`src/rtl/writeback_arbiter.sv`:
```
// Purpose : merges ALU and MEM results into one in-order queue that drains onto the register file write port.
// Latency : result accepted at edge k into an empty queue is presented (wenable=1) after edge k+1.
// Backpres: ready is derived from occupancy only; same-cycle pops are not credited, MEM has priority over ALU.
//
// Ports
//   clk, rst            : clock, synchronous active-high reset
//   mem_valid/ready/rd/data : MEM result handshake (higher priority, older instruction)
//   alu_valid/ready/rd/data : ALU result handshake
//   wenable/reg_in/din  : registered register-file write port, one write per cycle
//   a/b, pend_a/pend_b  : decode read indices and "write still pending" flags
//   count               : queue occupancy (entries not yet moved to the write port)
module writeback_arbiter #(
    parameter int N     = 5,
    parameter int WIDTH = 32,
    parameter int DEPTH = 4
) (
    input  logic                     clk,
    input  logic                     rst,
    input  logic                     mem_valid,
    output logic                     mem_ready,
    input  logic [N-1:0]             mem_rd,
    input  logic [WIDTH-1:0]         mem_data,
    input  logic                     alu_valid,
    output logic                     alu_ready,
    input  logic [N-1:0]             alu_rd,
    input  logic [WIDTH-1:0]         alu_data,
    output logic                     wenable,
    output logic [N-1:0]             reg_in,
    output logic [WIDTH-1:0]         din,
    input  logic [N-1:0]             a,
    input  logic [N-1:0]             b,
    output logic                     pend_a,
    output logic                     pend_b,
    output logic [$clog2(DEPTH):0]   count
);

    localparam int PW = $clog2(DEPTH);
    localparam int CW = PW + 1;
    localparam logic [CW-1:0] DEPTH_C = CW'(DEPTH);

    // Queue storage; contents need no reset because occupancy is tracked by count.
    logic [N-1:0]     rd_mem   [DEPTH];
    logic [WIDTH-1:0] data_mem [DEPTH];

    logic [PW-1:0] head;
    logic [PW-1:0] tail;
    logic [CW-1:0] free;

    logic          mem_push;
    logic          alu_push;
    logic          pop;
    logic [PW-1:0] alu_slot;

    logic          hit_a;
    logic          hit_b;
    logic [PW-1:0] scan_idx;

    // ------------------------------------------------------------------
    // Acceptance. Free space is judged on the pre-edge occupancy only so
    // ready never depends on whether the write port drains this cycle.
    // When exactly one slot is left, MEM gets it.
    // ------------------------------------------------------------------
    always_comb begin
        free      = DEPTH_C - count;
        mem_ready = !rst && (free >= CW'(1));
        alu_ready = !rst && ((free >= CW'(2)) || ((free == CW'(1)) && !mem_valid));
    end

    // Writes to r0 complete the handshake but are dropped: r0 is hardwired.
    always_comb begin
        mem_push = mem_valid && mem_ready && (mem_rd != '0);
        alu_push = alu_valid && alu_ready && (alu_rd != '0);
        pop      = (count != '0);
        // ALU lands behind MEM when both are enqueued on the same edge.
        alu_slot = mem_push ? (tail + PW'(1)) : tail;
    end

    // ------------------------------------------------------------------
    // Pointer, occupancy and write-port registers
    // ------------------------------------------------------------------
    always_ff @(posedge clk) begin
        if (rst) begin
            head    <= '0;
            tail    <= '0;
            count   <= '0;
            wenable <= 1'b0;
            reg_in  <= '0;
            din     <= '0;
        end else begin
            if (pop) begin
                wenable <= 1'b1;
                reg_in  <= rd_mem[head];
                din     <= data_mem[head];
                head    <= head + PW'(1);
            end else begin
                // reg_in/din hold their last values while idle.
                wenable <= 1'b0;
            end
            tail  <= tail + PW'(mem_push) + PW'(alu_push);
            count <= count + CW'(mem_push) + CW'(alu_push) - CW'(pop);
        end
    end

    // Slots written here are always free: pushes are only granted against
    // pre-pop free space, so they never collide with the entry being read.
    always_ff @(posedge clk) begin
        if (mem_push) begin
            rd_mem[tail]   <= mem_rd;
            data_mem[tail] <= mem_data;
        end
        if (alu_push) begin
            rd_mem[alu_slot]   <= alu_rd;
            data_mem[alu_slot] <= alu_data;
        end
    end

    // ------------------------------------------------------------------
    // Pending-write lookup: scan the occupied window head..head+count-1,
    // plus the entry currently sitting on the write port (the register
    // file has not captured it yet).
    // ------------------------------------------------------------------
    always_comb begin
        hit_a    = 1'b0;
        hit_b    = 1'b0;
        scan_idx = '0;
        for (int k = 0; k < DEPTH; k++) begin
            scan_idx = head + PW'(k);
            if (CW'(k) < count) begin
                if (rd_mem[scan_idx] == a) hit_a = 1'b1;
                if (rd_mem[scan_idx] == b) hit_b = 1'b1;
            end
        end
        pend_a = (a != '0) && (hit_a || (wenable && (reg_in == a)));
        pend_b = (b != '0) && (hit_b || (wenable && (reg_in == b)));
    end

endmodule
```
`config.mk`:
```
export PLATFORM = ihp-sg13g2
export DESIGN_NAME = writeback_arbiter
export DESIGN_NICKNAME = d
export VERILOG_FILES = /design/src/rtl/writeback_arbiter.sv
export SDC_FILE = /design/constraint.sdc
export NUM_CORES = 1
export LEC_CHECK = 0
export ABC_CLOCK_PERIOD_IN_PS = 2100
export BUFFER_PORTS_ARGS = -buffer_cell sg13g2_buf_2
export CAP_MARGIN = 20
export CELL_PAD_IN_SITES_DETAIL_PLACEMENT = 0
export CELL_PAD_IN_SITES_GLOBAL_PLACEMENT = 1
export CORE_ASPECT_RATIO = 1.5
export CORE_UTILIZATION = 52
export CTS_CLUSTER_DIAMETER = 200
export DETAILED_ROUTE_END_ITERATION = 8
export MAX_ROUTING_LAYER = Metal4
export PLACE_DENSITY = 0.92
export SYNTH_ARGS = -nofsm -noshare
export SYNTH_HDL_FRONTEND = slang
export SYNTH_SLANG_ARGS = --single-unit
```
`constraint.sdc`:
```
create_clock -name clk -period 2.1 [get_ports clk]
set_input_delay 0.315 -clock clk [delete_from_list [all_inputs] [get_ports clk]]
set_output_delay 0.315 -clock clk [all_outputs]
set_load 0.005 [all_outputs]
```
==> impl_metrics.csv, run 1 <==
group,metric,value,unit
placement,gp_congestion,0.678,
logic_synthesis,synth_cell_types,33,
logic_synthesis,synth_area_leaders,"dfrbpq_1, mux4_1, a21oi_1, o21ai_1, a221oi_1",
grt,grt_max_degree,17,
finish,drive_gt1_frac,0.135,
logic_synthesis,syn_area,21400,sq um
clocking,cts_max_level,5,
logic_synthesis,ys_warn_count,1,
clocking,clock_latency,0.37,ns
clocking,root_buffer,"buf_8",
min_path,hold_class,"in2reg",
grt,grt_pass1_vias,10700,
sta,max_freq,501,MHz
logic_synthesis,yosys-mux-area-fraction,0.0924,
routing,via_per_inst,6.32,
min_path,min-delay-start,"mem_data[16]",
sta,fin_hold_ws,0.146,ns
sta,tns,0,ns
sta,hold_viol,0,
worst_setup_path,crit_family,"simple AND/OR/NAND/NOR gates",
power_and_ir_drop,power_density,542,nW/um^2
routing,route.detailed.drc,0,
logic_synthesis,synth.largest_area_cell,"dfrbpq_1",
sta,drv_fanout,1,
routing,wl,48.1,mm
worst_setup_path,r2r_slack,0.26,ns
worst_setup_path,worstSetupPathType,"reg2out",
logic_synthesis,synthSimpleGateAreaFrac,0.0522,
worst_setup_path,cp-start-kind,"flip-flop",
sta,slew_headroom,0.826,
sta,fin_worst_skew,0.00456,ns
die,core,40600,sq um
power_and_ir_drop,p_leak,1080,nW
die,dieArea,57000,sq um
routing,drtPass1Iterations,5,
worst_setup_path,cp.required,1.78,ns
finish,fillers,2103,
grt,grt_use_total,0.153,
grt,grt_pass1_wl,74.4,mm
logic_synthesis,synth_compound_gate_area_share,0.252,
placement,dp_hpwl,37.6,mm
sta,finalSetupViolCount,0,
worst_setup_path,max_stage_delay,0.29,ns
die,num_rows,65,
worst_setup_path,worst_path_max_delay_cell,"dfrbpq_2",
worst_setup_path,worstPathCellList,"buf_8 -> mux4_1 -> xnor2_1 -> nand4_1 -> nor3_2 -> nor3_1 -> a22oi_1 -> buf_2",
logic_synthesis,synth-main-ff-cell,"dfrbpq_1",
sta,worst_slew_pin_slew,0.436,ns
min_path,hold_end,"data_mem[3][16]$_DFFE_PP_",
worst_setup_path,crit_arrival,1.68,ns
placement,port_buffers,132,
sta,finalCritPeriodShare,0.951,
min_path,worstHoldPathCells,3,
status,violations,"fanout limit",
worst_setup_path,worstPathMaxFanout,8,
die,ios,133,
worst_setup_path,end_kind,"primary output",
job,drv_cap,0,
routing,vias,10600,
die,start_util,0.528,
power_and_ir_drop,peakVddDrop,30.7,mV
status,status,"complete, but fails checks",
worst_setup_path,path_buf_inv,2,
die,tap_cells,0,
sta,slew_violations,0,
die,fp.dieW,201,um
worst_setup_path,r2r.worst_path.cells,8,
sta,min_period,2.00,ns
logic_synthesis,yosysSeqAreaShare,0.446,
finish,antenna_cells,0,
clocking,clk_pin_slew,0.03,ns
logic_synthesis,synth_comb_area_leader,"compound AO/OA/AOI/OAI gates",
clocking,cts_max_path_buffers,3,
routing,wl_per_cell,28.7,um
grt,antenna_found_initial,0,
grt,grt_overflow_total,0,
logic_synthesis,synthCells,1245,
worst_setup_path,r2r-start,"count[0]$_SDFF_PP0_",
logic_synthesis,ys_seq_elements,195,
logic_synthesis,yosys-top-cells-count,"dfrbpq_1, inv_1, a21oi_1",
power_and_ir_drop,finalPower,13.9,mW
logic_synthesis,yosysMostFrequentCell,"dfrbpq_1",
logic_synthesis,netlist.area_leader.share,0.446,
finish,syn_to_final_growth,19.4,%
finish,finalNetCount,1764,
worst_setup_path,rr_endpoint,"data_mem[1][17]$_DFFE_PP_",
routing,ant_nets,0,
clocking,clock_sink_count,195,
clocking,tritoncts,"done",
clocking,cts_buffers,49,
logic_synthesis,avgSynthCellArea,17.2,sq um
routing,drt_iter0_markers,682,
logic_synthesis,synthXorXnorAreaFrac,0.0379,
die,die_height,284,um
[worst reg2reg max path: stages (launching register included)]
cell and delay (ns):
dfrbpq_1 0.20, nor2_2 0.06, a221oi_1 0.33, nand4_1 0.26, buf_1 0.21, buf_1 0.14
buf_1 0.16, a221oi_1 0.21, a21o_1 0.15
[cells by family (layout without fill, tap and decap cells)]
logic type	count (synthesis)	after routing
XOR/XNOR	56	56
other	1	195
flip-flops	195	195
buffers and inverters	301	539
AO/OA/AOI/OAI	504	504
multiplexers	52	52
AND/OR/NAND/NOR	136	136
[how the worst max path moves through the flow]
stage,from,end,slack [ns],cells after the start
after floorplan,head[0]$_SDFFE_PP0P_,pend_b,0.55,8
after global placement,mem_valid,data_mem[1][20]$_DFFE_PP_,0.17,9
after detailed placement,mem_valid,data_mem[1][17]$_DFFE_PP_,0.13,9
after CTS,head[0]$_SDFFE_PP0P_,pend_a,0.009,7
after global routing,head[0]$_SDFFE_PP0P_,pend_a,-0.002,8
final,head[0]$_SDFFE_PP0P_,pend_a,0.10,8
[sequential cells by signal, summed over array words and instances, names as in the netlist, named ones only]
name      count
reg_in        5
tail          2
count         3
din          32
data_mem    128
head          2
rd_mem       20
wenable       1
[report_power, final]
group | total, mW | switching [mW] | internal, mW
logic | 2.99 | 1.49 | 1.50
registers | 7.46 | 0.593 | 6.87
clock network | 3.41 | 1.15 | 2.27
total | 13.9 | 3.23 | 10.6
[routing by layer]
| metal | global-route usage | part of all wire | vias up | routed length (um) |
|---|---|---|---|---|
| Metal1 | - | - | 5345 | - |
| Metal2 | 0.295 | 0.54 | 4839 | 26000 |
| Metal3 | 0.159 | 0.40 | 409 | 19400 |
| Metal4 | 0.00501 | 0.056 | 0 | 2710 |
| Metal5 | - | 0 | - | 0 |
[layout by cell type, fill, tap and decap left out]
master      n
inv_4       1
xnor2_1    31
o21ai_1   122
a21oi_1   151
buf_1     157
buf_4       8
nand2b_2    1
nand4_1     8
nand2b_1    2
nor4_1      5
buf_16     16
dfrbpq_1  192
nand3_1     4
inv_1     168
nor2_1     15
a21o_1     77
dfrbpq_2    3
and3_1      1
buf_2     145
and2_1      4
nand2_2     1
or2_1       3
xor2_1     25
buf_8      44
nor2b_1     1
a21oi_2     1
tiehi     195
nor3_2      2
a221oi_1   75
nor3_1      6
nand2_1    78
mux4_1     52
nor2_2      1
nor4_2      4
a22oi_1    78
[stage by stage]
step                      worst slack [ns]  cell area, sq um  std cells  utilization
final                                0.103             25600       1677        0.631
after global routing              -0.00210             25600       1677        0.631
after CTS                          0.00854             25500       1668        0.628
after detailed placement             0.132             23900       1616        0.590
after global placement               0.169             23900       1616        0.590
after floorplan                      0.553             22800       1439            -
[repair_timing]
item                       4_1_cts  5_1_grt
pin swaps                        0        8
setup endpoints to repair        2        2
gates resized for setup          3       10
setup buffers                    0        9
hold buffers                     0        0
[layout make-up]
type                            instances  area (sq um)  area share
Clock inverter                          3          16.3    0.000638
Sequential cell                       195          9560       0.373
Multi-Input combinational cell        748          9370       0.366
Clock buffer                           49          1500      0.0588
Timing Repair Buffer                  321          2830       0.111
Tie cell                              195          1420      0.0553
Inverter                              166           909      0.0355
Power figures use the tool's default switching activity.
==> inputs of run 2 (changes only) <==
==> config.mk (replaced) <==
export PLATFORM = ihp-sg13g2
export DESIGN_NAME = writeback_arbiter
export DESIGN_NICKNAME = d
export VERILOG_FILES = /design/src/rtl/writeback_arbiter.sv
export SDC_FILE = /design/constraint.sdc
export NUM_CORES = 1
export LEC_CHECK = 0
export ABC_AREA = 1
export ABC_CLOCK_PERIOD_IN_PS = 1800
export BUFFER_PORTS_ARGS = -buffer_cell sg13g2_buf_2
export CAP_MARGIN = 20
export CELL_PAD_IN_SITES_DETAIL_PLACEMENT = 0
export CELL_PAD_IN_SITES_GLOBAL_PLACEMENT = 1
export CORE_ASPECT_RATIO = 1.5
export CORE_UTILIZATION = 42
export CTS_CLUSTER_DIAMETER = 200
export DETAILED_ROUTE_END_ITERATION = 8
export MAX_ROUTING_LAYER = Metal4
export PLACE_DENSITY = 0.83
export SYNTH_ARGS = -nofsm -noshare
export SYNTH_HDL_FRONTEND = slang
export SYNTH_SLANG_ARGS = --single-unit
==> constraint.sdc (replaced) <==
create_clock -name clk -period 1.8 [get_ports clk]
set_input_delay 0.27 -clock clk [delete_from_list [all_inputs] [get_ports clk]]
set_output_delay 0.27 -clock clk [all_outputs]
set_load 0.005 [all_outputs]
==> run 2 against run 1 <==
The run ends with fanout limit, setup timing unresolved. Core utilization fell by 10 points. Synthesized cell count rose by 13%. Global-route usage fell by 1.5 points. Hold slack got worse by 0.078 ns. Clock power rose by 17%. Register-to-register slack got worse by 0.09 ns. Cell area fell by 2.4%. Count of clock-buffer cells in the layout did not move. Worst setup slack got worse by 0.28 ns. Critical path depth rose by 5. Synthesized area fell by 6.2%. Critical path type unchanged. Critical endpoint is now pend_b. Highest routed layer unchanged.
==> impl_metrics.csv, run 2 <==
group,metric,value,unit
die,core,47100,sq um
power_and_ir_drop,netSwitchingPower,5.83,mW
routing,vias,11100,
grt,grt_max_degree,17,
power_and_ir_drop,p_comb_frac,0.329,
die,die_height,303,um
worst_setup_path,cp-start-kind,"flip-flop",
finish,regMostFlops,"data_mem",
sta,max_freq,506,MHz
placement,port_buffers,132,
clocking,ctsHoldBuffers,0,
clocking,cts_max_level,5,
finish,drive_gt1_frac,0.151,
sta,drv_fanout,1,
finish,fin_area,25000,sq um
finish,finalNetCount,1956,
sta,slew_headroom,0.877,
power_and_ir_drop,p_int,13.8,mW
grt,top_usage_layer,"Metal2",
grt,grt_overflow_total,0,
placement,gp_congestion,0.616,
worst_setup_path,r2r-start,"count[0]$_SDFF_PP0_",
min_path,hold_end,"wenable$_SDFF_PP0_",
routing,route.detailed.drc,0,
die,num_rows,70,
job,drv_cap,0,
min_path,hold_class,"in2reg",
die,tap_cells,0,
worst_setup_path,max_stage_delay,0.20,ns
finish,layout_common_cells,"o21ai_1, tiehi, dfrbpq_1",
sta,slew_violations,0,
grt,grt_pass1_vias,10900,
min_path,min-delay-start,"rst",
worst_setup_path,worst_path_max_delay_cell,"dfrbpq_2",
logic_synthesis,synth.largest_area_cell,"dfrbpq_1",
die,dieArea,64700,sq um
grt,antenna_found_initial,0,
logic_synthesis,synth_area_leaders,"dfrbpq_1, o21ai_1, a21oi_1, a22oi_1, inv_1",
worst_setup_path,rr_endpoint,"data_mem[1][17]$_DFFE_PP_",
worst_setup_path,r2r_slack,0.17,ns
logic_synthesis,netlist.area_leader.share,0.475,
sta,finalSetupViolCount,2,
die,start_util,0.427,
worst_setup_path,crit_top_cell,"buf_2",
grt,metal3_usage,0.147,
power_and_ir_drop,power_density,787,nW/um^2
die,ios,133,
worst_setup_path,worstPathCellList,"xor2_1 -> buf_2 -> buf_8 -> buf_1 -> o21ai_1 -> buf_2 -> o21ai_1 -> nor2_1 -> nand4_1 -> nand2_1 -> nor2_1 -> nor2b_1 -> buf_2",
logic_synthesis,yosysMostFrequentCell,"o21ai_1",
finish,fin_util,0.530,
finish,largest_reg_flops,128,
logic_synthesis,yosysSeqAreaShare,0.475,
clocking,clk_pin_slew,0.03,ns
sta,min_period,1.98,ns
logic_synthesis,syn_area,20100,sq um
sta,worst_slew_pin_slew,0.309,ns
grt,grt_pass1_wl,75.0,mm
grt,gr-usage-metal4,0.00498,
routing,drt_iter0_markers,719,
placement,placed_area,23100,sq um
die,fp.dieW,214,um
logic_synthesis,avgSynthCellArea,14.3,sq um
worst_setup_path,end_kind,"primary output",
routing,wl_metal3,20.6,mm
logic_synthesis,ys_warn_count,1,
logic_synthesis,ys_seq_elements,195,
clocking,tritoncts,"done",
routing,wl_per_cell,26.5,um
worst_setup_path,r2r.worst_path.cells,14,
logic_synthesis,synthCells,1408,
power_and_ir_drop,p_leak,1510,nW
worst_setup_path,worstPathMaxFanout,8,
clocking,cts_buffers,49,
worst_setup_path,worstSetupPathType,"reg2out",
logic_synthesis,synth-main-ff-cell,"dfrbpq_1",
finish,largest_registers,"data_mem: 128 flops, din: 32 flops, rd_mem: 20 flops",
placement,dp_hpwl,38.2,mm
finish,final_common_cell,"o21ai_1",
routing,wl_metal2,25.8,mm
routing,via_per_inst,5.96,
power_and_ir_drop,swShare,0.296,
routing,ant_nets,0,
worst_setup_path,crit_arrival,1.71,ns
finish,antenna_cells,0,
min_path,worstHoldPathCells,2,
sta,fin_hold_ws,0.0680,ns
power_and_ir_drop,peakVddDrop,13.9,mV
clocking,clock_sink_count,195,
sta,worst_slack,-0.178,ns
routing,wl,49.6,mm
routing,wl_metal4,3.23,mm
status,status,"complete, but fails checks",
logic_synthesis,synth_cell_types,26,
status,violations,"fanout limit, setup timing",
worst_setup_path,cp.required,1.53,ns
clocking,clock_latency,0.38,ns
grt,metal2_usage,0.259,
power_and_ir_drop,power_frac_clock,0.203,
sta,hold_viol,0,
power_and_ir_drop,pwr-share-seq,0.467,
sta,finalCritPeriodShare,1.10,
clocking,root_buffer,"buf_8",
power_and_ir_drop,finalPower,19.7,mW
sta,rsz0062_at_grt,"true",
placement,place_ws,-0.209,ns
sta,fin_worst_skew,0.00533,ns
clocking,cts_max_path_buffers,3,
routing,drtPass1Iterations,5,
grt,grt_use_total,0.138,
finish,syn_to_final_growth,24.3,%
logic_synthesis,yosys-top-cells-count,"o21ai_1, dfrbpq_1, inv_1",
run 2: cell types whose count changed in the layout (fill, tap and decap cells not counted), moves of 34 or more:
cell,change
o21ai_1,+238
a21o_1,-77
a221oi_1,-73
nor2_1,+53
mux4_1,-52
nand2_1,+47
buf_1,-34
run 2: cell families (layout without fill, tap and decap cells):
| group | Yosys count | after routing | synth area share |
|---|---|---|---|
| simple gates | 265 | 265 | 0.103 |
| compound gates | 617 | 617 | 0.289 |
| flops | 195 | 195 | 0.475 |
| other cells | 1 | 195 | 0.000361 |
| buf+inv | 299 | 566 | 0.110 |
| xor+xnor | 31 | 31 | 0.0224 |
run 2: final cells by class:
type                            instances  area, sq um
Tie cell                              195         1420
Clock buffer                           49         1500
Clock inverter                          3         16.3
Fill cell                            2767        22100
Multi-Input combinational cell        913         8400
Timing Repair Buffer                  323         3030
Sequential cell                       195         9560
Inverter                              191         1070
run 2: what timing repair did:
action | 4_1_cts | 5_1_grt
resized for setup | 26 | 13
setup buffers | 13 | 7
endpoints found under the setup margin | 27 | 42
pin swaps | 12 | 9
run 2: per-stage QoR:
stage               std cells  setup TNS (ns)
floorplan                1602               0
global placement         1798           -4.89
detailed placement       1798           -7.18
CTS                      1862          -0.334
global route             1869          -0.590
finish                   1869          -0.319
run 2: worst max-delay path by stage:
| stage | start | to | slack (ns) | depth (start not counted) |
|---|---|---|---|---|
| 6_report | head[0]$_SDFFE_PP0P_ | pend_b | -0.18 | 13 |
| 5_1_grt | head[0]$_SDFFE_PP0P_ | pend_b | -0.30 | 13 |
| 4_1_cts | head[0]$_SDFFE_PP0P_ | pend_a | -0.17 | 12 |
| 3_5_place_dp | mem_rd[2] | data_mem[2][19]$_DFFE_PP_ | -0.21 | 10 |
| 3_3_place_gp | mem_rd[2] | data_mem[2][6]$_DFFE_PP_ | -0.14 | 10 |
| 2_1_floorplan | head[0]$_SDFFE_PP0P_ | pend_a | 0.42 | 11 |
run 2: worst max-delay path, delay by kind of cell, from the launching register on:
kind / cells / cell delay, ns
AO/OA/AOI/OAI: 2 / 0.18
XOR/XNOR: 1 / 0.10
buffers and inverters: 5 / 0.47
flip-flops: 1 / 0.20
AND/OR/NAND/NOR: 5 / 0.37
run 2: metal layers:
layer	share of wire	up-vias
Metal1	-	5674
Metal2	0.52	5025
Metal3	0.42	433
Metal4	0.065	0
Metal5	0	-
run 2: power groups by stage:
stage                     registers, mW  logic, mW  clock network (mW)
final                              9.20       6.48                4.00
after global routing               9.33       7.25                4.24
after CTS                          9.21       6.29                4.04
after detailed placement           9.25       6.00                   0
after floorplan                    9.07       4.10                   0
after global placement             9.22       5.88                   0
==> inputs of run 3 (changes only) <==
==> constraint.sdc (replaced) <==
create_clock -name clk -period 1.8 [get_ports clk]
set_input_delay 0.18 -clock clk [delete_from_list [all_inputs] [get_ports clk]]
set_output_delay 0.18 -clock clk [all_outputs]
set_load 0.005 [all_outputs]
==> run 3 against run 2 <==
Clock skew is 0.00094 ns higher. Register-to-register slack hardly changed. Count of clock-buffer cells in the layout unchanged. Non-clock buffer count shrank 16. Worst setup slack gained 0.12 ns. Final cell count down 0.86%. The flow still finishes with violations (fanout limit, setup timing). First-iteration DRC count is 11% lower. Fmax grew 6.5%. Sequential cell count is the same. Sequential share of layout area up 0.19 points.
==> impl_metrics.csv, run 3 (same netlist as run 2, synthesis figures left out) <==
group,metric,value,unit
status,status,"complete, but fails checks",
status,violations,"fanout limit, setup timing",
min_path,hold_class,"in2reg",
routing,route.detailed.drc,0,
worst_setup_path,worst_path_max_delay_cell,"dfrbpq_2",
finish,regMostFlops,"data_mem",
die,num_rows,70,
sta,worst_slack,-0.0573,ns
finish,fin_area,24900,sq um
finish,antenna_cells,0,
worst_setup_path,worstSetupPathType,"reg2out",
worst_setup_path,worstPathMaxFanout,7,
sta,hold_viol,0,
die,start_util,0.427,
worst_setup_path,cp-start-kind,"flip-flop",
sta,fin_hold_ws,0.0301,ns
routing,drt_iter0_markers,637,
worst_setup_path,end_kind,"primary output",
worst_setup_path,r2r-start,"count[0]$_SDFF_PP0_",
placement,gp_congestion,0.619,
placement,placed_area,23000,sq um
routing,via_per_inst,5.92,
finish,largest_registers,"data_mem: 128 flops, din: 32 flops, rd_mem: 20 flops",
job,drv_cap,0,
finish,finalNetCount,1940,
routing,drtPass1Iterations,5,
finish,fillers,2834,
routing,vias,11000,
finish,syn_to_final_growth,23.7,%
clocking,cts_buffers,49,
grt,antenna_found_initial,0,
grt,grt_max_degree,17,
grt,grt_use_total,0.136,
die,die_height,303,um
power_and_ir_drop,power_density,788,nW/um^2
routing,wl_metal4,2.92,mm
die,ios,133,
die,dieArea,64700,sq um
min_path,min-delay-start,"rst",
placement,port_buffers,132,
sta,min_period,1.86,ns
sta,worst_slew_pin_slew,0.301,ns
routing,wl_per_cell,26.0,um
worst_setup_path,max_stage_delay,0.21,ns
finish,drive_gt1_frac,0.151,
worst_setup_path,crit_arrival,1.68,ns
clocking,clock_latency,0.38,ns
worst_setup_path,path_buf_inv,4,
clocking,cts_max_level,5,
sta,max_freq,538,MHz
finish,largest_reg_flops,128,
clocking,tritoncts,"done",
sta,drv_fanout,1,
routing,wl,48.2,mm
sta,finalSetupViolCount,2,
sta,slew_violations,0,
die,fp.dieW,214,um
worst_setup_path,cp.required,1.62,ns
routing,wl_metal2,24.8,mm
power_and_ir_drop,p_leak,1510,nW
worst_setup_path,startpoint,"head[0]$_SDFFE_PP0P_",
clocking,clock_sink_count,195,
clocking,cts_max_path_buffers,3,
routing,ant_nets,0,
power_and_ir_drop,peakVddDrop,15.6,mV
sta,finalCritPeriodShare,1.03,
placement,dp_hpwl,37.8,mm
clocking,root_buffer,"buf_8",
grt,grt_overflow_total,0,
grt,grt_pass1_vias,10900,
sta,slew_headroom,0.880,
finish,layout_common_cells,"o21ai_1, tiehi, dfrbpq_1",
worst_setup_path,worstPathCellList,"buf_8 -> buf_16 -> buf_16 -> o21ai_1 -> nor2_1 -> a21oi_2 -> xnor2_1 -> nand4_1 -> nor2_1 -> nor2b_1 -> a21oi_1 -> buf_2",
worst_setup_path,crit_family,"simple AND/OR/NAND/NOR gates",
sta,fin_worst_skew,0.00628,ns
clocking,clk_pin_slew,0.03,ns
finish,final_common_cell,"o21ai_1",
sta,rsz0062_at_grt,"true",
grt,grt_pass1_wl,74.3,mm
die,tap_cells,0,
die,core,47100,sq um
routing,wl_metal3,20.5,mm
run 3: cell types whose count changed in the layout (fill, tap and decap cells not counted), sizes merged:
cell	before	now
buf	372	355
dlygate4sd3	0	1
run 3: repair_timing:
action,in CTS,in global routing
hold endpoints to repair,1,0
hold buffers,1,0
gates resized for setup,38,5
setup endpoints to repair,2,2
pin swaps,27,9
setup buffers,10,4
run 3: routing by layer:
metal / track usage / vias to the layer above / part of all wire
Metal5: - / - / 0
Metal2: 0.251 / 4961 / 0.51
Metal1: - / 5641 / -
Metal3: 0.148 / 367 / 0.42
Metal4: 0.00525 / 0 / 0.061
run 3: path summary, 6_finish.rpt:
check / to / slack, ns / cells past startpoint
setup / recovery: pend_a / -0.06 / 12
hold / removal: head[1]$_SDFFE_PP0P_ / 0.03 / 4
setup reg to reg: data_mem[0][2]$_DFFE_PP_ / 0.17 / 11
hold reg to reg: data_mem[3][20]$_DFFE_PP_ / 0.29 / 2
run 3: through the flow:
step	worst slack, ns	instances	utilization	power [mW]	setup TNS, ns
after floorplan	0.474	1602	-	13.2	0
after global placement	0.0683	1786	0.487	15.0	0
after detailed placement	0.0360	1786	0.487	15.2	0
after CTS	-0.0739	1849	0.526	19.6	-0.140
after global routing	-0.203	1853	0.528	20.8	-0.385
final	-0.0573	1853	0.528	19.6	-0.111
run 3: final cells by class:
cell class                      count  area (sq um)  share of cell area
Clock buffer                       49          1500              0.0605
Clock inverter                      3          16.3            0.000657
Tie cell                          195          1420              0.0569
Sequential cell                   195          9550               0.384
Multi-Input combinational cell    913          8410               0.338
Inverter                          191          1060              0.0428
Timing Repair Buffer              307          2900               0.116
run 3: report_power, final:
part           switching (mW)  internal [mW]
combinational            3.85           2.54
clock                    1.34           2.64
sequential              0.568           8.64
run 3: worst min-delay path: cells and delay by family:
family	cells	cell delay, ns
compound gates	2	0.07
buf+inv	2	0.12
